The PDK used here is ASAP7 with modified .lib files: the timing, capacitance and power values were changed, while the .lef, .gds and wire RC files are unchanged. All results below are for the modified .lib, and differ from what the original PDK gives.

$ cat src/rtl/muldiv_issue_ctrl_if.sv
// Handshake bundle between the EXU pipeline, the iterative mul/div unit and writeback.
// slave = issue controller view; master = surrounding pipeline/unit/writeback view.
interface muldiv_issue_ctrl_if #(
    parameter int TAG_W = 5
);
    logic             op_valid;
    logic             op_ready;
    logic [2:0]       op_funct3;
    logic             op_is_w;
    logic [63:0]      op_rs1;
    logic [63:0]      op_rs2;
    logic [TAG_W-1:0] op_rd;
    logic             flush;
    logic             mul_valid;
    logic             div_valid;
    logic             muldivw;
    logic [1:0]       mul_signed;
    logic             div_signed;
    logic [63:0]      muldiv_rs1;
    logic [63:0]      muldiv_rs2;
    logic             muldiv_flush;
    logic             muldiv_ready;
    logic             out_valid;
    logic [63:0]      result_hi;
    logic [63:0]      result_lo;
    logic [63:0]      quotient;
    logic [63:0]      remainder;
    logic             wb_valid;
    logic             wb_ready;
    logic [63:0]      wb_data;
    logic [TAG_W-1:0] wb_rd;

    modport slave (
        input  op_valid, op_funct3, op_is_w, op_rs1, op_rs2, op_rd, flush,
        input  muldiv_ready, out_valid, result_hi, result_lo, quotient, remainder,
        input  wb_ready,
        output op_ready, mul_valid, div_valid, muldivw, mul_signed, div_signed,
        output muldiv_rs1, muldiv_rs2, muldiv_flush, wb_valid, wb_data, wb_rd
    );

    modport master (
        output op_valid, op_funct3, op_is_w, op_rs1, op_rs2, op_rd, flush,
        output muldiv_ready, out_valid, result_hi, result_lo, quotient, remainder,
        output wb_ready,
        input  op_ready, mul_valid, div_valid, muldivw, mul_signed, div_signed,
        input  muldiv_rs1, muldiv_rs2, muldiv_flush, wb_valid, wb_data, wb_rd
    );
endinterface

$ cat src/rtl/muldiv_issue_ctrl.sv
// RV64M issue controller: decodes one op, starts the iterative unit or resolves
// divide-by-zero / signed overflow locally, and holds the sign-extended result for writeback.
module muldiv_issue_ctrl #(
    parameter int TAG_W = 5
) (
    input  logic                 clk,
    input  logic                 rst,
    muldiv_issue_ctrl_if.slave   bus
);
    typedef enum logic [1:0] {S_IDLE, S_ISSUE, S_BUSY, S_RESP} state_t;

    state_t           r_state;
    logic [2:0]       r_funct3;
    logic             r_is_w;
    logic [63:0]      r_rs1;
    logic [63:0]      r_rs2;
    logic [TAG_W-1:0] r_rd;
    logic [1:0]       r_mul_signed;
    logic             r_div_signed;
    logic [63:0]      r_wb_data;

    logic [2:0]       w_f3_eff;
    logic             w_rs2_zero;
    logic             w_min_neg1;
    logic             w_div_zero;
    logic             w_sgn_ovf;
    logic             w_special;
    logic [63:0]      w_special_data;
    logic [63:0]      w_unit_data;
    logic [63:0]      w_div_sel;
    logic             w_fire;

    function automatic logic [63:0] sext32(input logic [31:0] v);
        return {{32{v[31]}}, v};
    endfunction

    // Any W op in the multiply group collapses to MULW, covering illegal MULHW-style encodings.
    assign w_f3_eff   = (bus.op_is_w && !bus.op_funct3[2]) ? 3'b000 : bus.op_funct3;
    assign w_rs2_zero = bus.op_is_w ? (bus.op_rs2[31:0] == 32'h0) : (bus.op_rs2 == 64'h0);
    assign w_min_neg1 = bus.op_is_w
                      ? (bus.op_rs1[31:0] == 32'h8000_0000 && bus.op_rs2[31:0] == 32'hFFFF_FFFF)
                      : (bus.op_rs1 == {1'b1, 63'h0} && bus.op_rs2 == {64{1'b1}});
    assign w_div_zero = w_f3_eff[2] & w_rs2_zero;
    assign w_sgn_ovf  = w_f3_eff[2] & ~w_f3_eff[0] & w_min_neg1;
    assign w_special  = w_div_zero | w_sgn_ovf;

    always_comb begin
        w_special_data = 64'h0;
        if (w_div_zero) begin
            if (w_f3_eff[1])
                w_special_data = bus.op_is_w ? sext32(bus.op_rs1[31:0]) : bus.op_rs1;
            else
                w_special_data = {64{1'b1}};
        end else if (w_sgn_ovf && !w_f3_eff[1]) begin
            w_special_data = bus.op_is_w ? sext32(32'h8000_0000) : bus.op_rs1;
        end
    end

    assign w_div_sel = r_funct3[1] ? bus.remainder : bus.quotient;

    always_comb begin
        w_unit_data = 64'h0;
        if (r_funct3[2])
            w_unit_data = r_is_w ? sext32(w_div_sel[31:0]) : w_div_sel;
        else if (r_funct3[1:0] == 2'b00)
            w_unit_data = r_is_w ? sext32(bus.result_lo[31:0]) : bus.result_lo;
        else
            w_unit_data = bus.result_hi;
    end

    assign w_fire = (r_state == S_ISSUE) & bus.muldiv_ready & ~bus.flush;

    assign bus.op_ready     = (r_state == S_IDLE) & ~bus.flush;
    assign bus.mul_valid    = w_fire & ~r_funct3[2];
    assign bus.div_valid    = w_fire & r_funct3[2];
    assign bus.muldivw      = r_is_w;
    assign bus.mul_signed   = r_mul_signed;
    assign bus.div_signed   = r_div_signed;
    assign bus.muldiv_rs1   = r_rs1;
    assign bus.muldiv_rs2   = r_rs2;
    assign bus.muldiv_flush = bus.flush;
    assign bus.wb_valid     = (r_state == S_RESP);
    assign bus.wb_data      = r_wb_data;
    assign bus.wb_rd        = r_rd;

    always_ff @(posedge clk) begin
        if (rst) begin
            r_state      <= S_IDLE;
            r_funct3     <= 3'b000;
            r_is_w       <= 1'b0;
            r_rs1        <= 64'h0;
            r_rs2        <= 64'h0;
            r_rd         <= '0;
            r_mul_signed <= 2'b00;
            r_div_signed <= 1'b0;
            r_wb_data    <= 64'h0;
        end else if (bus.flush) begin
            r_state <= S_IDLE;
        end else begin
            case (r_state)
                S_IDLE: begin
                    if (bus.op_valid) begin
                        r_funct3     <= w_f3_eff;
                        r_is_w       <= bus.op_is_w;
                        r_rs1        <= bus.op_rs1;
                        r_rs2        <= bus.op_rs2;
                        r_rd         <= bus.op_rd;
                        r_div_signed <= w_f3_eff[2] & ~w_f3_eff[0];
                        if (w_f3_eff[2])
                            r_mul_signed <= 2'b00;
                        else if (w_f3_eff[1:0] == 2'b10)
                            r_mul_signed <= 2'b10;
                        else if (w_f3_eff[1:0] == 2'b11)
                            r_mul_signed <= 2'b00;
                        else
                            r_mul_signed <= 2'b11;
                        if (w_special) begin
                            r_wb_data <= w_special_data;
                            r_state   <= S_RESP;
                        end else begin
                            r_state   <= S_ISSUE;
                        end
                    end
                end
                S_ISSUE: if (bus.muldiv_ready) r_state <= S_BUSY;
                S_BUSY: begin
                    if (bus.out_valid) begin
                        r_wb_data <= w_unit_data;
                        r_state   <= S_RESP;
                    end
                end
                S_RESP: if (bus.wb_ready) r_state <= S_IDLE;
                default: r_state <= S_IDLE;
            endcase
        end
    end
endmodule

$ cat src/flat_wrapper.sv
// flat-port wrapper written by rule: the top's interface ports become plain ports
module muldiv_issue_ctrl_flat 
#(
    parameter int TAG_W = 5
)
  (clk, rst, bus_op_valid, bus_op_funct3, bus_op_is_w, bus_op_rs1, bus_op_rs2, bus_op_rd, bus_flush, bus_muldiv_ready, bus_out_valid, bus_result_hi, bus_result_lo, bus_quotient, bus_remainder, bus_wb_ready, bus_op_ready, bus_mul_valid, bus_div_valid, bus_muldivw, bus_mul_signed, bus_div_signed, bus_muldiv_rs1, bus_muldiv_rs2, bus_muldiv_flush, bus_wb_valid, bus_wb_data, bus_wb_rd);
  muldiv_issue_ctrl_if #(.TAG_W(TAG_W)) bus_i ();
  input  logic clk;
  input  logic rst;
  input wire logic [$bits(bus_i.op_valid)-1:0] bus_op_valid;
  input wire logic [$bits(bus_i.op_funct3)-1:0] bus_op_funct3;
  input wire logic [$bits(bus_i.op_is_w)-1:0] bus_op_is_w;
  input wire logic [$bits(bus_i.op_rs1)-1:0] bus_op_rs1;
  input wire logic [$bits(bus_i.op_rs2)-1:0] bus_op_rs2;
  input wire logic [$bits(bus_i.op_rd)-1:0] bus_op_rd;
  input wire logic [$bits(bus_i.flush)-1:0] bus_flush;
  input wire logic [$bits(bus_i.muldiv_ready)-1:0] bus_muldiv_ready;
  input wire logic [$bits(bus_i.out_valid)-1:0] bus_out_valid;
  input wire logic [$bits(bus_i.result_hi)-1:0] bus_result_hi;
  input wire logic [$bits(bus_i.result_lo)-1:0] bus_result_lo;
  input wire logic [$bits(bus_i.quotient)-1:0] bus_quotient;
  input wire logic [$bits(bus_i.remainder)-1:0] bus_remainder;
  input wire logic [$bits(bus_i.wb_ready)-1:0] bus_wb_ready;
  output wire logic [$bits(bus_i.op_ready)-1:0] bus_op_ready;
  output wire logic [$bits(bus_i.mul_valid)-1:0] bus_mul_valid;
  output wire logic [$bits(bus_i.div_valid)-1:0] bus_div_valid;
  output wire logic [$bits(bus_i.muldivw)-1:0] bus_muldivw;
  output wire logic [$bits(bus_i.mul_signed)-1:0] bus_mul_signed;
  output wire logic [$bits(bus_i.div_signed)-1:0] bus_div_signed;
  output wire logic [$bits(bus_i.muldiv_rs1)-1:0] bus_muldiv_rs1;
  output wire logic [$bits(bus_i.muldiv_rs2)-1:0] bus_muldiv_rs2;
  output wire logic [$bits(bus_i.muldiv_flush)-1:0] bus_muldiv_flush;
  output wire logic [$bits(bus_i.wb_valid)-1:0] bus_wb_valid;
  output wire logic [$bits(bus_i.wb_data)-1:0] bus_wb_data;
  output wire logic [$bits(bus_i.wb_rd)-1:0] bus_wb_rd;
  assign bus_i.op_valid = bus_op_valid;
  assign bus_i.op_funct3 = bus_op_funct3;
  assign bus_i.op_is_w = bus_op_is_w;
  assign bus_i.op_rs1 = bus_op_rs1;
  assign bus_i.op_rs2 = bus_op_rs2;
  assign bus_i.op_rd = bus_op_rd;
  assign bus_i.flush = bus_flush;
  assign bus_i.muldiv_ready = bus_muldiv_ready;
  assign bus_i.out_valid = bus_out_valid;
  assign bus_i.result_hi = bus_result_hi;
  assign bus_i.result_lo = bus_result_lo;
  assign bus_i.quotient = bus_quotient;
  assign bus_i.remainder = bus_remainder;
  assign bus_i.wb_ready = bus_wb_ready;
  assign bus_op_ready = bus_i.op_ready;
  assign bus_mul_valid = bus_i.mul_valid;
  assign bus_div_valid = bus_i.div_valid;
  assign bus_muldivw = bus_i.muldivw;
  assign bus_mul_signed = bus_i.mul_signed;
  assign bus_div_signed = bus_i.div_signed;
  assign bus_muldiv_rs1 = bus_i.muldiv_rs1;
  assign bus_muldiv_rs2 = bus_i.muldiv_rs2;
  assign bus_muldiv_flush = bus_i.muldiv_flush;
  assign bus_wb_valid = bus_i.wb_valid;
  assign bus_wb_data = bus_i.wb_data;
  assign bus_wb_rd = bus_i.wb_rd;
  muldiv_issue_ctrl #(.TAG_W(TAG_W)) u_core (.clk(clk), .rst(rst), .bus(bus_i));
endmodule
$ cat config.mk
export PLATFORM = asap7
export DESIGN_NAME = muldiv_issue_ctrl_flat
export DESIGN_NICKNAME = d
export VERILOG_FILES = /design/src/rtl/muldiv_issue_ctrl_if.sv /design/src/rtl/muldiv_issue_ctrl.sv /design/src/flat_wrapper.sv
export SDC_FILE = /design/constraint.sdc
export NUM_CORES = 1
export LEC_CHECK = 0
export BUFFER_PORTS_ARGS = -buffer_cell BUFx2_ASAP7_75t_R
export CORE_MARGIN = 1.5
export CORE_UTILIZATION = 40
export CORNER = TC
export CTS_CLUSTER_DIAMETER = 15
export DETAILED_ROUTE_END_ITERATION = 10
export MAX_ROUTING_LAYER = M5
export PLACE_DENSITY = 0.73
export SLEW_MARGIN = 25
export SYNTH_ARGS = -nofsm -noshare
export SYNTH_HDL_FRONTEND = slang
export SYNTH_SLANG_ARGS = --single-unit
export TC_NLDM_LIB_FILES = /design/modified/asap7sc7p5t_AO_RVT_TT_nldm_211120.lib /design/modified/asap7sc7p5t_INVBUF_RVT_TT_nldm_220122.lib /design/modified/asap7sc7p5t_OA_RVT_TT_nldm_211120.lib /design/modified/asap7sc7p5t_SIMPLE_RVT_TT_nldm_211120.lib /design/modified/asap7sc7p5t_SEQ_RVT_TT_nldm_220123.lib
$ cat constraint.sdc
# times in ps, capacitances in fF
create_clock -name clk -period 377 [get_ports clk]
set_clock_uncertainty 10 [all_clocks]
set_input_delay 18.85 -clock clk [delete_from_list [all_inputs] [get_ports clk]]
set_output_delay 18.85 -clock clk [all_outputs]
set_load 1 [all_outputs]
$ cat asap7_excerpts/config.mk
# From asap7/config.mk (excerpt)
# The design's config.mk overrides what is set with ?=.
export DONT_USE_CELLS          = *x1p*_ASAP7* *xp*_ASAP7*
export DONT_USE_CELLS          += SDF* ICG*
export IO_PLACER_H             ?= M4
export IO_PLACER_V             ?= M5
export MIN_ROUTING_LAYER       ?= M2
export MIN_CLK_ROUTING_LAYER   ?= M4
export MAX_ROUTING_LAYER       ?= M7
$ cat asap7_excerpts/tech.lef
# From asap7/lef/asap7_tech_1x_201209.lef (excerpt)
LAYER M2
  TYPE ROUTING ;
  DIRECTION HORIZONTAL ;
  WIDTH 0.018 ;
  PITCH 0.045 0.036 ;
END M2
LAYER M3
  TYPE ROUTING ;
  DIRECTION VERTICAL ;
  PITCH 0.036 ;
  WIDTH 0.018 ;
END M3
LAYER M4
  TYPE ROUTING ;
  DIRECTION HORIZONTAL ;
  PITCH 0.048 ;
  WIDTH 0.024 ;
END M4
LAYER M5
  TYPE ROUTING ;
  DIRECTION VERTICAL ;
  PITCH 0.048 ;
  WIDTH 0.024 ;
END M5
LAYER M6
  TYPE ROUTING ;
  DIRECTION HORIZONTAL ;
  PITCH 0.064 ;
  WIDTH 0.032 ;
END M6
LAYER M7
  TYPE ROUTING ;
  DIRECTION VERTICAL ;
  PITCH 0.064 ;
  WIDTH 0.032 ;
  TYPE ROUTING ;
  DIRECTION VERTICAL ;
END M7
# From asap7/lef/asap7sc7p5t_28_R_1x_220121a.lef (excerpt)
SITE asap7sc7p5t
  CLASS CORE ;
  SIZE 0.054 BY 0.270 ;
END asap7sc7p5t
$ cat asap7_excerpts/setRC.tcl
# From asap7/setRC.tcl (excerpt)
# kohm/um and fF/um, for estimates until the routed wires are extracted.
set_layer_rc -layer M2 -resistance 4.62311E-02 -capacitance 1.84542E-01
set_layer_rc -layer M3 -resistance 3.63251E-02 -capacitance 1.53955E-01
set_layer_rc -layer M4 -resistance 2.03083E-02 -capacitance 1.89434E-01
set_layer_rc -layer M5 -resistance 1.93005E-02 -capacitance 1.71593E-01
set_layer_rc -layer M6 -resistance 1.18619E-02 -capacitance 1.76146E-01
set_layer_rc -layer M7 -resistance 1.25311E-02 -capacitance 1.47030E-01
set_wire_rc -signal -resistance 3.23151E-02 -capacitance 1.73323E-01
set_wire_rc -clock -resistance 5.13971E-02 -capacitance 1.44549E-01
$ cat asap7_excerpts/modified/cells.lib
/* modified .lib: these are not the original PDK's values */
/* An excerpt, not the whole library; the values are the modified ones that the flow read. Cells:
   for some kinds of gate, the type with the most total area after synthesis of the first run. Some
   cells of the worst setup path after synthesis of the first run are included. Some of that path's
   arcs have their delay table, with only the index points near the path's slews and loads. Where
   several tables fit an arc's edges, the slowest sets its delay; tables that set no delay on this
   path are left out. Further tables are examples, with their first few index points only. All files
   have the units and conditions of the first. Other cells, attributes and tables are omitted. */
/* /design/modified/asap7sc7p5t_AO_RVT_TT_nldm_211120.lib (modified) */
library (asap7sc7p5t_AO_RVT_TT_nldm_211120) {
  delay_model : table_lookup;
  capacitive_load_unit (1,ff);
  leakage_power_unit : "1pW";
  time_unit : "1ps";
  voltage_unit : "1V";
  nom_voltage : 0.7;
  lu_table_template (delay_template_7x7_x1) {
    variable_1 : input_net_transition;
    variable_2 : total_output_net_capacitance;
  }
  cell (AOI211x1_ASAP7_75t_R) {
    area : 0.17496;
    leakage_power () {
      value : 140.195;
    }
    pin (Y) {
      direction : output;
      function : "(!A1 * !B * !C) + (!A2 * !B * !C)";
      timing () {
        related_pin : "B";
        timing_sense : negative_unate;
        timing_type : combinational;
        when : "(!A1 * A2 * !C)";
        cell_rise (delay_template_7x7_x1) {
          index_1 ("5, 10, 20");
          index_2 ("0.72, 1.44");
          values ( \
            "8.2921, 11.0066", \
            "9.09133, 11.8234", \
            "10.6835, 13.446" \
          );
        }
      }
    }
    pin (A1) {
      direction : input;
      capacitance : 0.616014;
    }
    pin (A2) {
      direction : input;
      capacitance : 0.678794;
    }
    pin (B) {
      direction : input;
      capacitance : 0.660504;
    }
    pin (C) {
      direction : input;
      capacitance : 0.723143;
    }
  }
}
/* /design/modified/asap7sc7p5t_INVBUF_RVT_TT_nldm_220122.lib (modified) */
library (asap7sc7p5t_INVBUF_RVT_TT_nldm_211120) {
  lu_table_template (delay_template_7x7_x1) {
    variable_1 : input_net_transition;
    variable_2 : total_output_net_capacitance;
  }
  power_lut_template (power_template_7x7_x1) {
    variable_1 : input_transition_time;
    variable_2 : total_output_net_capacitance;
  }
  cell (BUFx2_ASAP7_75t_R) {
    area : 0.0729;
    leakage_power () {
      value : 229.196;
    }
    pin (Y) {
      direction : output;
      function : "A";
      timing () {
        related_pin : "A";
        timing_sense : positive_unate;
        timing_type : combinational;
        cell_rise (delay_template_7x7_x1) {
          index_1 ("10, 20, 40");
          index_2 ("5.76, 11.52, 23.04");
          values ( \
            "17.3123, 24.3319, 38.2581", \
            "19.2364, 26.2543, 40.2093", \
            "22.645, 29.6929, 43.6121" \
          );
        }
      }
      internal_power () {
        related_pin : "A";
        rise_power (power_template_7x7_x1) {
          index_1 ("5, 10, 20");
          index_2 ("1.44, 2.88");
          values ( \
            "0.173793, 0.182104", \
            "0.170148, 0.177769", \
            "0.162561, 0.167426" \
          );
        }
      }
    }
    pin (A) {
      direction : input;
      capacitance : 0.491537;
    }
  }
  cell (INVx1_ASAP7_75t_R) {
    area : 0.04374;
    leakage_power () {
      value : 58.8326;
    }
    pin (Y) {
      direction : output;
      function : "!A";
      timing () {
        related_pin : "A";
        timing_sense : negative_unate;
        timing_type : combinational;
        cell_rise (delay_template_7x7_x1) {
          index_1 ("5, 10");
          index_2 ("0.72, 1.44, 2.88");
          values ( \
            "5.31851, 7.57776, 11.9931", \
            "6.69851, 8.94424, 13.3309" \
          );
        }
      }
    }
    pin (A) {
      direction : input;
      capacitance : 0.471145;
    }
  }
}
/* /design/modified/asap7sc7p5t_OA_RVT_TT_nldm_211120.lib (modified) */
library (asap7sc7p5t_OA_RVT_TT_nldm_211120) {
  lu_table_template (delay_template_7x7_x1) {
    variable_1 : input_net_transition;
    variable_2 : total_output_net_capacitance;
  }
  power_lut_template (power_template_7x7_x1) {
    variable_1 : input_transition_time;
    variable_2 : total_output_net_capacitance;
  }
  cell (OA211x2_ASAP7_75t_R) {
    area : 0.11664;
    leakage_power () {
      value : 277.281;
    }
    pin (Y) {
      direction : output;
      function : "(A1 * B * C) + (A2 * B * C)";
      internal_power () {
        related_pin : "C";
        when : "(!A1 * A2 * B)";
        rise_power (power_template_7x7_x1) {
          index_1 ("5, 10, 20");
          index_2 ("1.44, 2.88, 5.76");
          values ( \
            "0.180626, 0.18656, 0.19414", \
            "0.178735, 0.184801, 0.192902", \
            "0.177387, 0.182989, 0.190603" \
          );
        }
      }
    }
    pin (A1) {
      direction : input;
      capacitance : 0.409997;
    }
    pin (A2) {
      direction : input;
      capacitance : 0.434203;
    }
    pin (B) {
      direction : input;
      capacitance : 0.330802;
    }
    pin (C) {
      direction : input;
      capacitance : 0.339741;
    }
  }
  cell (OA31x2_ASAP7_75t_R) {
    area : 0.2187;
    pin (Y) {
      direction : output;
      function : "(A1 * B1) + (A2 * B1) + (A3 * B1)";
      timing () {
        related_pin : "B1";
        timing_sense : positive_unate;
        timing_type : combinational;
        when : "(A1 * A2 * !A3)";
        cell_fall (delay_template_7x7_x1) {
          index_1 ("5, 10");
          index_2 ("1.44, 2.88");
          values ( \
            "20.5053, 23.4257", \
            "21.7671, 24.6853" \
          );
        }
      }
    }
    pin (A1) {
      direction : input;
      capacitance : 0.740675;
    }
    pin (A2) {
      direction : input;
      capacitance : 0.744506;
    }
    pin (A3) {
      direction : input;
      capacitance : 0.893458;
    }
    pin (B1) {
      direction : input;
      capacitance : 0.421512;
    }
  }
}
/* /design/modified/asap7sc7p5t_SIMPLE_RVT_TT_nldm_211120.lib (modified) */
library (asap7sc7p5t_SIMPLE_RVT_TT_nldm_211120) {
  lu_table_template (delay_template_7x7_x1) {
    variable_1 : input_net_transition;
    variable_2 : total_output_net_capacitance;
  }
  cell (AND4x1_ASAP7_75t_R) {
    area : 0.10206;
    leakage_power () {
      value : 133.585;
    }
    pin (Y) {
      direction : output;
      function : "(A * B * C * D)";
      timing () {
        related_pin : "A";
        timing_sense : positive_unate;
        timing_type : combinational;
        cell_rise (delay_template_7x7_x1) {
          index_1 ("5, 10");
          index_2 ("0.72, 1.44");
          values ( \
            "17.4347, 20.1655", \
            "18.1819, 20.9361" \
          );
        }
      }
    }
    pin (A) {
      direction : input;
      capacitance : 0.434073;
    }
    pin (B) {
      direction : input;
      capacitance : 0.40334;
    }
    pin (C) {
      direction : input;
      capacitance : 0.400992;
    }
    pin (D) {
      direction : input;
      capacitance : 0.414479;
    }
  }
  cell (NAND2x1_ASAP7_75t_R) {
    area : 0.08748;
    leakage_power () {
      value : 187.033;
    }
    pin (Y) {
      direction : output;
      function : "(!A) + (!B)";
      timing () {
        related_pin : "A";
        timing_sense : negative_unate;
        timing_type : combinational;
        cell_rise (delay_template_7x7_x1) {
          index_1 ("20, 40");
          index_2 ("0.72, 1.44");
          values ( \
            "11.3405, 13.5032", \
            "15.3587, 18.2306" \
          );
        }
      }
      timing () {
        related_pin : "B";
        timing_sense : negative_unate;
        timing_type : combinational;
        cell_fall (delay_template_7x7_x1) {
          index_1 ("20, 40");
          index_2 ("0.72, 1.44, 2.88");
          values ( \
            "7.35538, 9.43834, 12.7769", \
            "9.29066, 12.1674, 16.6803" \
          );
        }
      }
    }
    pin (A) {
      direction : input;
      capacitance : 0.970379;
    }
    pin (B) {
      direction : input;
      capacitance : 0.970524;
    }
  }
  cell (NOR2x1_ASAP7_75t_R) {
    area : 0.08748;
    leakage_power () {
      value : 97.6547;
    }
    pin (Y) {
      direction : output;
      function : "(!A * !B)";
      timing () {
        related_pin : "A";
        timing_sense : negative_unate;
        timing_type : combinational;
        cell_rise (delay_template_7x7_x1) {
          index_1 ("5, 10");
          index_2 ("0.72, 1.44, 2.88");
          values ( \
            "8.73638, 11.3774, 16.5801", \
            "10.1517, 12.8136, 18.0434" \
          );
        }
      }
    }
    pin (A) {
      direction : input;
      capacitance : 0.771047;
    }
    pin (B) {
      direction : input;
      capacitance : 0.783229;
    }
  }
  cell (OR2x2_ASAP7_75t_R) {
    area : 0.08748;
    leakage_power () {
      value : 285.353;
    }
    pin (Y) {
      direction : output;
      function : "(A) + (B)";
    }
    pin (A) {
      direction : input;
      capacitance : 0.491515;
    }
    pin (B) {
      direction : input;
      capacitance : 0.505141;
    }
  }
  cell (OR3x1_ASAP7_75t_R) {
    area : 0.08748;
    pin (Y) {
      direction : output;
      function : "(A) + (B) + (C)";
      timing () {
        related_pin : "C";
        timing_sense : positive_unate;
        timing_type : combinational;
        cell_fall (delay_template_7x7_x1) {
          index_1 ("5, 10");
          index_2 ("0.72, 1.44");
          values ( \
            "15.3783, 17.3446", \
            "15.9907, 17.9689" \
          );
        }
      }
    }
    pin (A) {
      direction : input;
      capacitance : 0.573764;
    }
    pin (B) {
      direction : input;
      capacitance : 0.53647;
    }
    pin (C) {
      direction : input;
      capacitance : 0.536748;
    }
  }
}
/* /design/modified/asap7sc7p5t_SEQ_RVT_TT_nldm_220123.lib (modified) */
library (asap7sc7p5t_SEQ_RVT_TT_nldm_220123) {
  lu_table_template (delay_template_7x7) {
    variable_1 : input_net_transition;
    variable_2 : total_output_net_capacitance;
  }
  power_lut_template (passive_power_template_7x1) {
    variable_1 : input_transition_time;
  }
  cell (DFFHQNx1_ASAP7_75t_R) {
    area : 0.2916;
    leakage_power () {
      value : 282.577;
    }
    pin (QN) {
      direction : output;
      function : "IQN";
      timing () {
        related_pin : "CLK";
        timing_sense : non_unate;
        timing_type : rising_edge;
        cell_fall (delay_template_7x7) {
          index_1 ("5, 10");
          index_2 ("0.72, 1.44, 2.88");
          values ( \
            "39.495, 44.0473, 51.2821", \
            "41.0077, 45.5589, 52.7943" \
          );
        }
      }
    }
    pin (CLK) {
      direction : input;
      capacitance : 0.493725;
      internal_power () {
        when : "(!D * !QN)";
        fall_power (passive_power_template_7x1) {
          index_1 ("5, 10");
          values ( \
            "0.344302, 0.342243" \
          );
        }
      }
    }
    pin (D) {
      direction : input;
      capacitance : 0.581175;
    }
    ff (IQN,IQNN) {
      clocked_on : "CLK";
      next_state : "!D";
    }
  }
}
The following results are with the modified .lib, not the original.
Yosys cells after proc, flatten, opt, wreduce, memory -nomap -nowiden
Cells that the tools add are included.
{ "word_totals": {"regBits": 206, "latch_bits": 0, "ram_bits": 0, "rom_bits": 0, "inputBits": 400, "output_inout_bits": 206, "word_cells": 76, "n_memories": 0} }
{ "classes": {"n_addsub": 0, "multipliers": 0, "div": 0, "order_cmp": 0, "eq_ne": 14, "shift": 0, "muxes": 26, "bitwise_logic": 12, "reduce_logical": 15} }
{ "op_table": {"columns": ["op", "count"], "rows": [
  ["$mux W64", 13],
  ["$eq A64 B64 Y1 const B", 2],
  ["$pmux W64 S2", 1],
  ["$eq A32 B32 Y1 const B", 2],
  ["$logic_not A64 Y1", 1],
  ["$logic_not A32 Y1", 1],
  ["$mux W2", 8],
  ["$and A1 B1 Y1", 8],
  ["$eq A2 B2 Y1 const B", 4],
  ["$ne A2 B2 Y1 const B", 4],
  ["$pmux W2 S4", 1],
  ["$reduce_and A5 Y1", 1],
  ["$logic_and A1 B1 Y1", 4],
  ["$logic_not A2 Y1", 2],
  ["$reduce_and A4 Y1", 1],
  ["$mux W3", 1],
  ["$not A1 Y1", 3],
  ["$reduce_and A3 Y1", 1],
  ["$eq A2 B1 Y1 const B", 1],
  ["$logic_not A1 Y1", 2],
  ["$mux W1", 2],
  ["$ne A2 B1 Y1 const B", 1],
  ["$reduce_bool A2 Y1", 1],
  ["$reduce_or A2 Y1", 1],
  ["$or A1 B1 Y1", 1]
]} }

Logic depth before layout (Yosys ltp)
Gate-level depths: netlist of the first run.
{ "logic_depth": {"ltp_word": 12, "ltp_mapped": 10, "ltp_nobuf": 7} }

Worst setup path after synthesis of the first run
No wires, ideal clock.
{ "synth_path": {"path_kind": "reg-to-reg", "start": "reg u_core.r_funct3[0]", "end": "reg u_core.r_wb_data[10], in the netlist u_core.bus.wb_data[10]", "setup_ps": 17.7, "arrival_ps": 205.5, "t_required_ps": 349.3, "path_slack_ps": 143.8, "path_stages_with_launch": 10, "path_buffers": 2, "period_less_slack_ps": 233.2, "path_cell_list": "DFFHQNx1 > NAND2x1 > BUFx2 > BUFx2 > NAND2x1 > OA211x2 > OR3x1 > OA31x2 > OA211x2 > AOI211x1"} }
{ "synth_between": {"elab_chain_cells": 5} }
{ "synth_lines": {"columns": ["item", "line", "rtl"], "rows": [
  ["start: declaration", "muldiv_issue_ctrl.sv:13", "logic [2:0] r_funct3;"],
  ["start signal: assignment", "muldiv_issue_ctrl.sv:103", "r_funct3 <= w_f3_eff;"],
  ["$logic_not A2 Y1", "muldiv_issue_ctrl.sv:65", "else if (r_funct3[1:0] == 2'b00)"],
  ["$mux W64", "muldiv_issue_ctrl.sv:65", null],
  ["$mux W64", "muldiv_issue_ctrl.sv:63", "if (r_funct3[2])"],
  ["$mux W64", "muldiv_issue_ctrl.sv:127", "if (bus.out_valid) begin"],
  ["$pmux W64 S2", "muldiv_issue_ctrl.sv:100", "case (r_state)"],
  ["end signal: assignment", "muldiv_issue_ctrl.sv:118", "r_wb_data <= w_special_data;"],
  ["end signal: assignment", "muldiv_issue_ctrl.sv:128", "r_wb_data <= w_unit_data;"],
  ["end: declaration", "muldiv_issue_ctrl.sv:20", "logic [63:0] r_wb_data;"]
]} }
Every way passes these cells. The select of a mux whose other input is x is not followed.
A chain may end at the register's enable or synchronous reset.

Worst setup path in the final report of the first run
{ "layout_path": {"start": "reg u_core.r_funct3[1]", "end": "reg u_core.r_wb_data[39], in the netlist u_core.bus.wb_data[39]"} }
{ "layout_between": {"elab_chain_cells": 5, "word_cells_on_any_way": 7, "classes_between": "mux: 6; reduce/logical: 1"} }
{ "layout_lines": {"columns": ["item", "line"], "rows": [
  ["$logic_not A2 Y1 / $mux W64 (equally long branches)", "muldiv_issue_ctrl.sv:65, muldiv_issue_ctrl.sv:59"],
  ["$mux W64, on equally long branches", "muldiv_issue_ctrl.sv:65, muldiv_issue_ctrl.sv:64"],
  ["$mux W64 *", "muldiv_issue_ctrl.sv:63"],
  ["$mux W64 *", "muldiv_issue_ctrl.sv:127"],
  ["$pmux W64 S2 *", "muldiv_issue_ctrl.sv:100"]
]} }
Mark *: on every way between the ends. The rest lies on a longest branch, timed or not. The select of a mux whose other input is x is not followed.

Cells and area after synthesis of the first run, for the excerpt's cell types
{ "synth_cell_usage": {"columns": ["lib_cell", "count", "area_um2"], "rows": [
  ["DFFHQNx1", 206, 60.070],
  ["OA211x2", 300, 34.992],
  ["BUFx2", 290, 21.141],
  ["NAND2x1", 182, 15.921],
  ["INVx1", 350, 15.309],
  ["OR2x2", 96, 8.398],
  ["OA31x2", 32, 6.998],
  ["NOR2x1", 68, 5.949],
  ["OR3x1", 68, 5.949],
  ["AOI211x1", 33, 5.774],
  ["AND4x1", 20, 2.041],
  ["types not in the excerpt (17)", 257, 26.506],
  ["all cells", 1902, 209.048]
]} }

Cell delays on the worst setup path before layout of the first run
No wires, ideal clock.
{ "synth_path_start": {"path_kind": "reg-to-reg", "launch_clk_at_ps": 0.0} }
{ "synth_arcs": {"columns": ["lib_cell", "arc", "edge_in_out", "input_slew_ps", "load_cap_fF", "arc_delay_ps", "out_arrival_ps"], "rows": [
  ["DFFHQNx1", "CLK->QN", "rise->fall", 0.0, 2.21, 46.4, 46.4],
  ["NAND2x1", "A->Y", "fall->rise", 26.4, 0.98, 13.5, 59.9],
  ["BUFx2", "A->Y", "rise->rise", 14.0, 7.30, 20.0, 79.9],
  ["BUFx2", "A->Y", "rise->rise", 21.7, 9.69, 24.3, 104.2],
  ["NAND2x1", "B->Y", "rise->fall", 28.0, 0.33, 6.8, 111.0],
  ["OA211x2", "B->Y", "fall->fall", 7.6, 0.54, 26.1, 137.1],
  ["OR3x1", "C->Y", "fall->fall", 9.7, 0.42, 15.1, 152.2],
  ["OA31x2", "B1->Y", "fall->fall", 5.5, 0.33, 18.4, 170.6],
  ["OA211x2", "B->Y", "fall->fall", 7.5, 0.66, 26.3, 196.9],
  ["AOI211x1", "B->Y", "fall->rise", 10.1, 0.58, 8.6, 205.5]
]} }
{ "synth_path_end": {"arrival_ps": 205.5, "t_required_ps": 349.3, "path_slack_ps": 143.8} }

The following results are with the modified .lib, not the original.
==> results of run 1 <==
[worst max-delay path, stage by stage, from the launching register on]
cell and delay [ps]:
DFFHQNx3 56, BUFx6f 18, AND2x2 44, OA21x2 25
INVx1 49, AO21x1 25, OA211x2 26, OR3x1 15
AO32x1 20
[kinds of logic after synthesis]
logic type,after synthesis
DFF,206
and+or+nand+nor,500
AOI/OAI and AO/OA,519
buffers and inverters,677
[through the flow]
stage | power [W] | hold WS, ps | cell area [µm²]
4_1_cts | 0.00144 | 0.0174 | 253
6_report | 0.00144 | 3.22 | 253
3_3_place_gp | 0.000842 | 33.5 | 236
2_1_floorplan | 0.000727 | 15.0 | 209
5_1_grt | 0.00148 | 0.237 | 253
3_5_place_dp | 0.000845 | 33.4 | 236
[cells in the mapped netlist, types with 20 or more instances]
cell type / n / area, µm²
AO21x1: 41 / 3.59
AOI211x1: 33 / 5.77
OA21x2: 71 / 7.25
OA211x2: 300 / 35.0
AND4x1: 20 / 2.04
OR3x1: 68 / 5.95
DFFHQNx1: 206 / 60.1
NOR2x1: 68 / 5.95
OR4x1: 28 / 2.86
INVx1: 350 / 15.3
AO32x1: 32 / 3.73
NAND2x1: 182 / 15.9
OA31x2: 32 / 7.00
BUFx2: 290 / 21.1
OR2x2: 96 / 8.40
BUFx3: 33 / 2.89
[what timing repair did]
| action | CTS | global route |
|---|---|---|
| endpoints found under the hold margin | 167 | 0 |
| hold buffers | 141 | 0 |
| setup endpoints to repair | 0 | 0 |
| setup buffers | 0 | 0 |
[state kept, by name, indices dropped and copies added, names as in the netlist]
register / cells
u_core.bus.div_signed: 1
u_core.bus.mul_signed: 2
u_core.bus.muldiv_rs1: 64
u_core.bus.muldiv_rs2: 64
u_core.bus.muldivw: 1
u_core.bus.wb_data: 64
u_core.bus.wb_rd: 5
u_core.r_funct3: 3
u_core.r_state: 2
[final timing paths]
check / startpoint / cells past startpoint / to / slack (ps)
worst max-delay path: u_core.r_funct3[1] / 8 / u_core.bus.wb_data[39] / 68
worst min-delay path: bus_op_rd[4] / 4 / u_core.bus.wb_rd[4] / 3
worst max register to register: u_core.r_funct3[1] / 8 / u_core.bus.wb_data[39] / 68
worst min register to register: u_core.bus.wb_data[23] / 1 / u_core.bus.wb_data[23] / 33
[area by class of cell]
class | count | area (µm²) | area share, %
tap | 168 | 4.90 | 1.94
sequential | 206 | 60.1 | 23.8
clock buffer | 21 | 5.45 | 2.16
timing repair buffer | 769 | 56.9 | 22.5
clock inverter | 4 | 0.889 | 0.352
multi-input combinational | 1019 | 109 | 43.2
inverter | 351 | 15.4 | 6.09
[per-layer routing]
metal / GRT usage (%) / vias up / wire length, µm
M1: - / 7139 / -
M2: 27.7 / 10100 / 2600
M3: 22.8 / 1718 / 3140
M4: 5.14 / 404 / 987
M5: 4.78 / 0 / 510
M6: - / 0 / 0
M7: - / - / 0
[power by group through the flow]
stage                     Clock [W]  Combinational [W]  Sequential [W]
after floorplan                   0           0.000293        0.000434
after global placement            0           0.000407        0.000435
after detailed placement          0           0.000409        0.000435
after CTS                  0.000572           0.000437        0.000428
after global routing       0.000591           0.000459        0.000428
final                      0.000569           0.000440        0.000427
==> flow_summary.yaml, run 1 <==
clocking:
  clock-sinks: 206
  clkTransAtPathRegs_ps: 10
  cts.path.max_buffers: 3
  cts_tree: "built"
  ctsHtreeMaxLevel: 1
  root_buffer: "BUFx8"
  cts_buffers: 15
  clk_latency_ps: 50
  cts_resized: 0
power_and_ir_drop:
  peakVddDrop_v: 0.00312
  clockPowerShare_pct: 39.6
  p_leak_nw: 373
  switchingPower_w: 0.000475
  seq_power_share_pct: 29.7
  p_per_area_nw_per_um2: 5680
  swShare_pct: 33.0
  p_int_w: 0.000962
  comb_power_share_pct: 30.6
placed_design:
  place_congestion: 0.714
  dpl.hpwl_mm: 5.43
  portBuffers: 605
  dp_slack_ps: 66.5
  dpl.cell_count: 2372
sta:
  rsz0062_at_grt: "false"
  setup_violations: 0
  finalSetupTns_ps: 0
  slew-limit-headroom_pct: 33.2
  min_period_ps: 309
  worst_slew_pin_slew_ps: 214
  max_freq_mhz: 3240
  post-route-period-util_pct: 81.9
  finalHoldViolations: 0
  slew_viol_final: 0
  setup_ws_ps: 68.2
drt:
  drtAntennaViolNets: 0
  num_vias: 19300
  via_per_inst: 7.61
  drtIter0Drc: 410
  firstDrtPassIters: 4
  wl_per_cell_um: 2.85
  drcViolationCount: 0
  wl_mm: 7.23
final_layout:
  area_delta_synth_final_pct: 20.9
  final_core_util_pct: 48.8
  nFillCells: 2518
  final_cells: 2538
  final_nets: 2762
  antenna_cells: 0
  final_common_cell: "BUFx2"
  drive_gt1_share_pct: 55.1
  mostFrequentLayoutCells: "746 x BUFx2, 349 x INVx1, 300 x OA211x2"
critical_path:
  cp-start-kind: "flip-flop"
  critical_path_class: "reg -> reg"
  endpoint_kind: "flip-flop"
  crit_fanout: 70
  crit_required_ps: 411
  critPathArrivalTime_ps: 343
synth:
  syn_area_um2: 209
  synth_compound_area_share_pct: 30.5
  syn_area_per_cell_um2: 0.110
  synth-seq-cells: 206
  ys_seq_area_share_pct: 28.7
  synthAdderAreaFrac_pct: 0
  netlist_instances: 1902
  synth_xor_area_share_pct: 0
  ys.flop_type: "DFFHQNx1"
  syn-num-nets: 2302
  synthSimpleGateAreaFrac_pct: 21.7
  synth_comb_area_leader: "compound AO/OA/AOI/OAI gates"
  synth.distinct_cells: 28
  synthArstFlopShare_pct: 0
  yosys_warnings: 1
global_routing:
  grt_max_degree: 141
  grt_use_total_pct: 16.0
  grt_pass1_vias: 17600
  grt_pass1_wl_mm: 10.4
  gr-total-overflow: 0
floorplan:
  dieHeight_um: 25.9
  start_util_pct: 40.4
  num_rows: 84
  chipWidth_um: 25.9
  coreArea_um2: 518
  ioPinCount: 606
  die_area_um2: 669
flow_run:
  cap_viol_max_count: 0
worst_hold_path:
  worstHoldPathType: "in -> reg"
run_status:
  status: "finished clean"
Note: power is estimated with default switching activity, not from simulation.
==> run 2, diff against run 1 <==
==> constraint.sdc (replaced) <==
# times in ps, capacitances in fF
create_clock -name clk -period 300 [get_ports clk]
set_clock_uncertainty 10 [all_clocks]
set_input_delay 15 -clock clk [delete_from_list [all_inputs] [get_ports clk]]
set_output_delay 15 -clock clk [all_outputs]
set_load 1 [all_outputs]
The following results are with the modified .lib, not the original.
==> run 2 against run 1 <==
Net effect:
- non-clock buffer count increased by 58
- sequential share of layout area decreased by 0.43 points
- combinational power increased by 30%
- global-route usage increased by 0.40 points
- first-iteration DRC count increased by 22%
==> flow_summary.yaml, run 2 (same netlist as run 1, synthesis figures left out) <==
run_status:
  status: "finished clean"
sta:
  rsz0062_at_grt: "false"
  max_freq_mhz: 3830
  finalHoldViolations: 0
  worst_slew_pin_slew_ps: 207
  finalSetupTns_ps: 0
  post-route-period-util_pct: 87.0
  min_period_ps: 261
  slew_viol_final: 0
  setup_violations: 0
  slew-limit-headroom_pct: 35.3
worst_hold_path:
  min_from: "bus_op_rs1[27]"
  holdPathEnd: "u_core.bus.muldiv_rs1[27]"
  holdPathStages: 4
  worstHoldPathType: "in -> reg"
floorplan:
  chipWidth_um: 25.9
  num_rows: 84
  dieHeight_um: 25.9
  ioPinCount: 606
  coreArea_um2: 518
  start_util_pct: 40.4
  die_area_um2: 669
clocking:
  root_buffer: "BUFx8"
  cts.path.max_buffers: 3
  cts_setup_buffers: 0
  clock-sinks: 206
  ctsHtreeMaxLevel: 1
  cts_tree: "built"
  cts_buffers: 15
  clk_latency_ps: 49
  clkTransAtPathRegs_ps: 12
critical_path:
  critPathArrivalTime_ps: 284
  r2r_slack_ps: 39
  reg2reg_depth: 8
  reg2reg_to: "u_core.bus.wb_data[3]"
  r2r_start: "u_core.r_funct3[1]"
  critical_path_class: "reg -> reg"
  crit_required_ps: 323
  crit_fanout: 32
  cp-start-kind: "flip-flop"
  crit_path_start: "u_core.r_funct3[1]"
  slowest_stage: "DFFHQNx3"
  crit_path_max_incr_delay_ps: 66
  cp_cell_sequence: "NAND2x1 > BUFx6f > NAND2x1 > OA211x2 > OR3x1 > OA31x2 > OA211x2 > AOI211x1"
  endpoint_kind: "flip-flop"
global_routing:
  grt_pass1_wl_mm: 10.7
  gr-total-overflow: 0
  grt_pass1_vias: 18100
  grt_use_total_pct: 16.4
  grt_max_degree: 124
drt:
  drtAntennaViolNets: 0
  wl_m2_mm: 2.61
  firstDrtPassIters: 7
  wl_mm: 7.44
  via_per_inst: 7.65
  wl_per_cell_um: 2.86
  drtIter0Drc: 499
  dr_wl_m4_mm: 1.06
  top_layer_used: "M5"
  routed-wl-m3_mm: 3.24
  drcViolationCount: 0
  num_vias: 19900
final_layout:
  drive_gt1_share_pct: 56.2
  final_nets: 2820
  multi_input_area_um2: 109
  mostFrequentLayoutCells: "793 x BUFx2, 349 x INVx1, 300 x OA211x2"
  final_core_util_pct: 49.7
  nFillCells: 2543
  area_delta_synth_final_pct: 23.1
  final_common_cell: "BUFx2"
  regArea_um2: 60.1
  antenna_cells: 0
placed_design:
  portBuffers: 605
  dpl.hpwl_mm: 5.52
  place_congestion: 0.708
power_and_ir_drop:
  swShare_pct: 33.6
  peakVddDrop_v: 0.00352
  p_leak_nw: 384
  comb_power_share_pct: 31.6
  switchingPower_w: 0.000608
  p_int_w: 0.00120
  clockPowerShare_pct: 38.7
  seq_power_share_pct: 29.7
  total_power_w: 0.00181
  p_per_area_nw_per_um2: 7020
flow_run:
  cap_viol_max_count: 0
## run 2: changes by cell type in the layout (fill, tap and decap cells not counted), sizes merged
cell / previous run / this run
INV: 353 / 354
BUF: 790 / 847
## run 2: worst max-delay path by stage
stage	cells after the start	slack [ps]	to
6_report	8	39	u_core.bus.wb_data[3]
5_1_grt	8	35	u_core.bus.wb_data[3]
4_1_cts	8	47	u_core.bus.wb_data[3]
3_5_place_dp	8	47	u_core.bus.wb_data[3]
3_3_place_gp	8	51	u_core.bus.wb_data[4]
2_1_floorplan	9	67	u_core.bus.wb_data[10]
## run 2: layout make-up
| cell class | instances | share of cell area [%] |
|---|---|---|
| well taps | 168 | 1.90 |
| flip-flops and latches | 206 | 23.4 |
| multi-input cells | 1019 | 42.4 |
| inverters | 351 | 5.98 |
| clock inverters | 5 | 0.391 |
| clock buffers | 20 | 1.99 |
| repair buffers | 827 | 24.0 |
## run 2: power groups by stage
stage | clock, W | combinational [W] | sequential [W]
finish | 0.000700 | 0.000571 | 0.000536
global route | 0.000728 | 0.000594 | 0.000537
CTS | 0.000704 | 0.000561 | 0.000537
detailed placement | 0 | 0.000517 | 0.000547
global placement | 0 | 0.000514 | 0.000547
floorplan | 0 | 0.000368 | 0.000545
## run 2: worst max-delay path, delay by kind of cell, from the launching register on
family	cells	cell delay, ps
AO/OA/AOI/OAI	4	83
buffers and inverters	1	20
flip-flops	1	66
AND/OR/NAND/NOR	3	52
## run 2: layer usage
layer	track usage (%)	vias up
M7	-	-
M3	23.7	1876
M5	5.20	0
M4	5.33	438
M6	-	0
M2	27.7	10300
M1	-	7255
## run 2: what timing repair did
item,CTS,global route
hold endpoints to repair,171,3
gates resized for setup,0,0
hold buffers,185,3
## run 2: stage by stage
step	instances	hold slack [ps]	cell area [µm²]	setup WS (ps)
global route	2596	0.00309	257	35.1
detailed placement	2382	33.2	237	47.0
finish	2596	2.70	257	38.9
floorplan	1902	11.1	209	66.8
CTS	2592	0.00199	257	47.3
global placement	2382	33.2	237	51.0
==> run 3, diff against run 2 <==
==> constraint.sdc (replaced) <==
# times in ps, capacitances in fF
create_clock -name clk -period 304 [get_ports clk]
set_clock_uncertainty 10 [all_clocks]
set_input_delay 15.2 -clock clk [delete_from_list [all_inputs] [get_ports clk]]
set_output_delay 15.2 -clock clk [all_outputs]
set_load 1 [all_outputs]
The following results are with the modified .lib, not the original.
==> run 3 against run 2 <==
Net effect:
- cell count down 0.15%
- clock power down 5.1%
- core utilization down 0.18 points
- critical path type unchanged
- critical path depth down 2
- count of clock-buffer cells in the layout unchanged
- sequential power down 1%
- worst setup slack worse by 18 ps
- sequential cell count unchanged
- sequential share of layout area up 0.084 points
- hold slack better by 0.66 ps
- wire length down 2.8%
- via count down 1.8%
==> flow_summary.yaml, run 3 (same netlist as run 1, synthesis figures left out) <==
run_status:
  status: "finished clean"
floorplan:
  coreArea_um2: 518
  chipWidth_um: 25.9
  ioPinCount: 606
  die_area_um2: 669
  dieHeight_um: 25.9
  start_util_pct: 40.4
  num_rows: 84
power_and_ir_drop:
  p_leak_nw: 381
  total_power_w: 0.00175
  p_per_area_nw_per_um2: 6830
  peakVddDrop_v: 0.00375
drt:
  routed-wl-m3_mm: 3.13
  firstDrtPassIters: 4
  top_layer_used: "M5"
  wl_mm: 7.23
  wl_m2_mm: 2.61
  drtIter0Drc: 416
  wl_per_cell_um: 2.79
  drcViolationCount: 0
  drtAntennaViolNets: 0
  num_vias: 19500
  via_per_inst: 7.52
  dr_wl_m4_mm: 1.00
sta:
  worst_slew_pin_slew_ps: 192
  setup_ws_ps: 21.0
  min_period_ps: 283
  finalHoldViolations: 0
  max_freq_mhz: 3530
  slew-limit-headroom_pct: 39.9
  slew_viol_final: 0
  post-route-period-util_pct: 93.1
  finalSetupTns_ps: 0
  setup_violations: 0
  rsz0062_at_grt: "false"
clocking:
  cts_tree: "built"
  root_buffer: "BUFx8"
  clkTransAtPathRegs_ps: 10
  clock-sinks: 206
  clk_latency_ps: 47
  cts_buffers: 14
  cts.path.max_buffers: 3
  ctsHtreeMaxLevel: 1
placed_design:
  dpl.cell_count: 2384
  dpl_cell_area_um2: 237
  place_congestion: 0.710
  portBuffers: 605
  dpl.hpwl_mm: 5.52
  dp_slack_ps: 50.7
final_layout:
  final_nets: 2816
  antenna_cells: 0
  mostFrequentLayoutCells: "788 x BUFx2, 349 x INVx1, 300 x OA211x2"
  final_cells: 2592
  nFillCells: 2518
  post-route-cell-area_um2: 256
  drive_gt1_share_pct: 56.1
  area_delta_synth_final_pct: 22.7
  final_common_cell: "BUFx2"
critical_path:
  critPathArrivalTime_ps: 308
  crit_required_ps: 329
  critical_path_class: "reg -> reg"
  cp-start-kind: "flip-flop"
  endpoint_kind: "flip-flop"
  crit_fanout: 73
global_routing:
  grt_pass1_wl_mm: 10.4
  gr-total-overflow: 0
  grt_use_total_pct: 15.9
  grt_pass1_vias: 17800
  grt_max_degree: 124
flow_run:
  cap_viol_max_count: 0
worst_hold_path:
  worstHoldPathType: "in -> reg"
==> run 3: what timing repair did <==
| item | in CTS | in global routing |
|---|---|---|
| hold endpoints to repair | 169 | 10 |
| hold buffers | 173 | 10 |
| resized for setup | 0 | 0 |
| setup buffers | 0 | 0 |
==> run 3: report_power, final <==
| group | internal, W | total, W | switching [W] |
|---|---|---|---|
| sequential | 0.000519 | 0.000529 | 0.0000103 |
| combinational | 0.000296 | 0.000559 | 0.000263 |
| clock | 0.000360 | 0.000664 | 0.000304 |
==> run 3: critical path, cell delays in order (launching register included) <==
cell      delay (ps)
DFFHQNx3          64
BUFx6f            19
OA211x2           48
OR3x1             17
OA31x2            19
OA211x2           27
AOI211x1          10
==> run 3: routing by layer <==
layer,vias to the layer above,GRT usage [%]
M4,379,5.04
M5,0,4.54
M3,1788,22.7
M7,-,-
M2,10100,27.7
M1,7247,-
M6,0,-
==> run 3: final timing paths <==
kind                                from                        end  slack, ps  cells past startpoint
setup / recovery      u_core.r_funct3[1]      u_core.bus.wb_data[3]         21                      6
hold / removal            bus_op_rs1[62]  u_core.bus.muldiv_rs1[62]          3                      4
hold reg to reg   u_core.bus.wb_data[14]     u_core.bus.wb_data[14]         34                      1
setup reg to reg      u_core.r_funct3[1]      u_core.bus.wb_data[3]         21                      6
==> run 3: cell type report <==
type / instances / area, µm² / share of cell area [%]
Clock buffer: 20 / 5.12 / 2.00
Clock inverter: 4 / 0.583 / 0.227
Timing Repair Buffer: 824 / 61.2 / 23.9
Tap cell: 168 / 4.90 / 1.91
Sequential cell: 206 / 60.1 / 23.4
Multi-Input combinational cell: 1019 / 109 / 42.6
Inverter: 351 / 15.4 / 6.00
==> run 3: metrics by stage <==
step / hold slack, ps / util [%]
6_report: 3.36 / 49.5
5_1_grt: 0.304 / 49.5
4_1_cts: 0.0302 / 49.3
3_5_place_dp: 33.2 / 45.8
3_3_place_gp: 33.5 / 45.8
2_1_floorplan: 11.3 / -
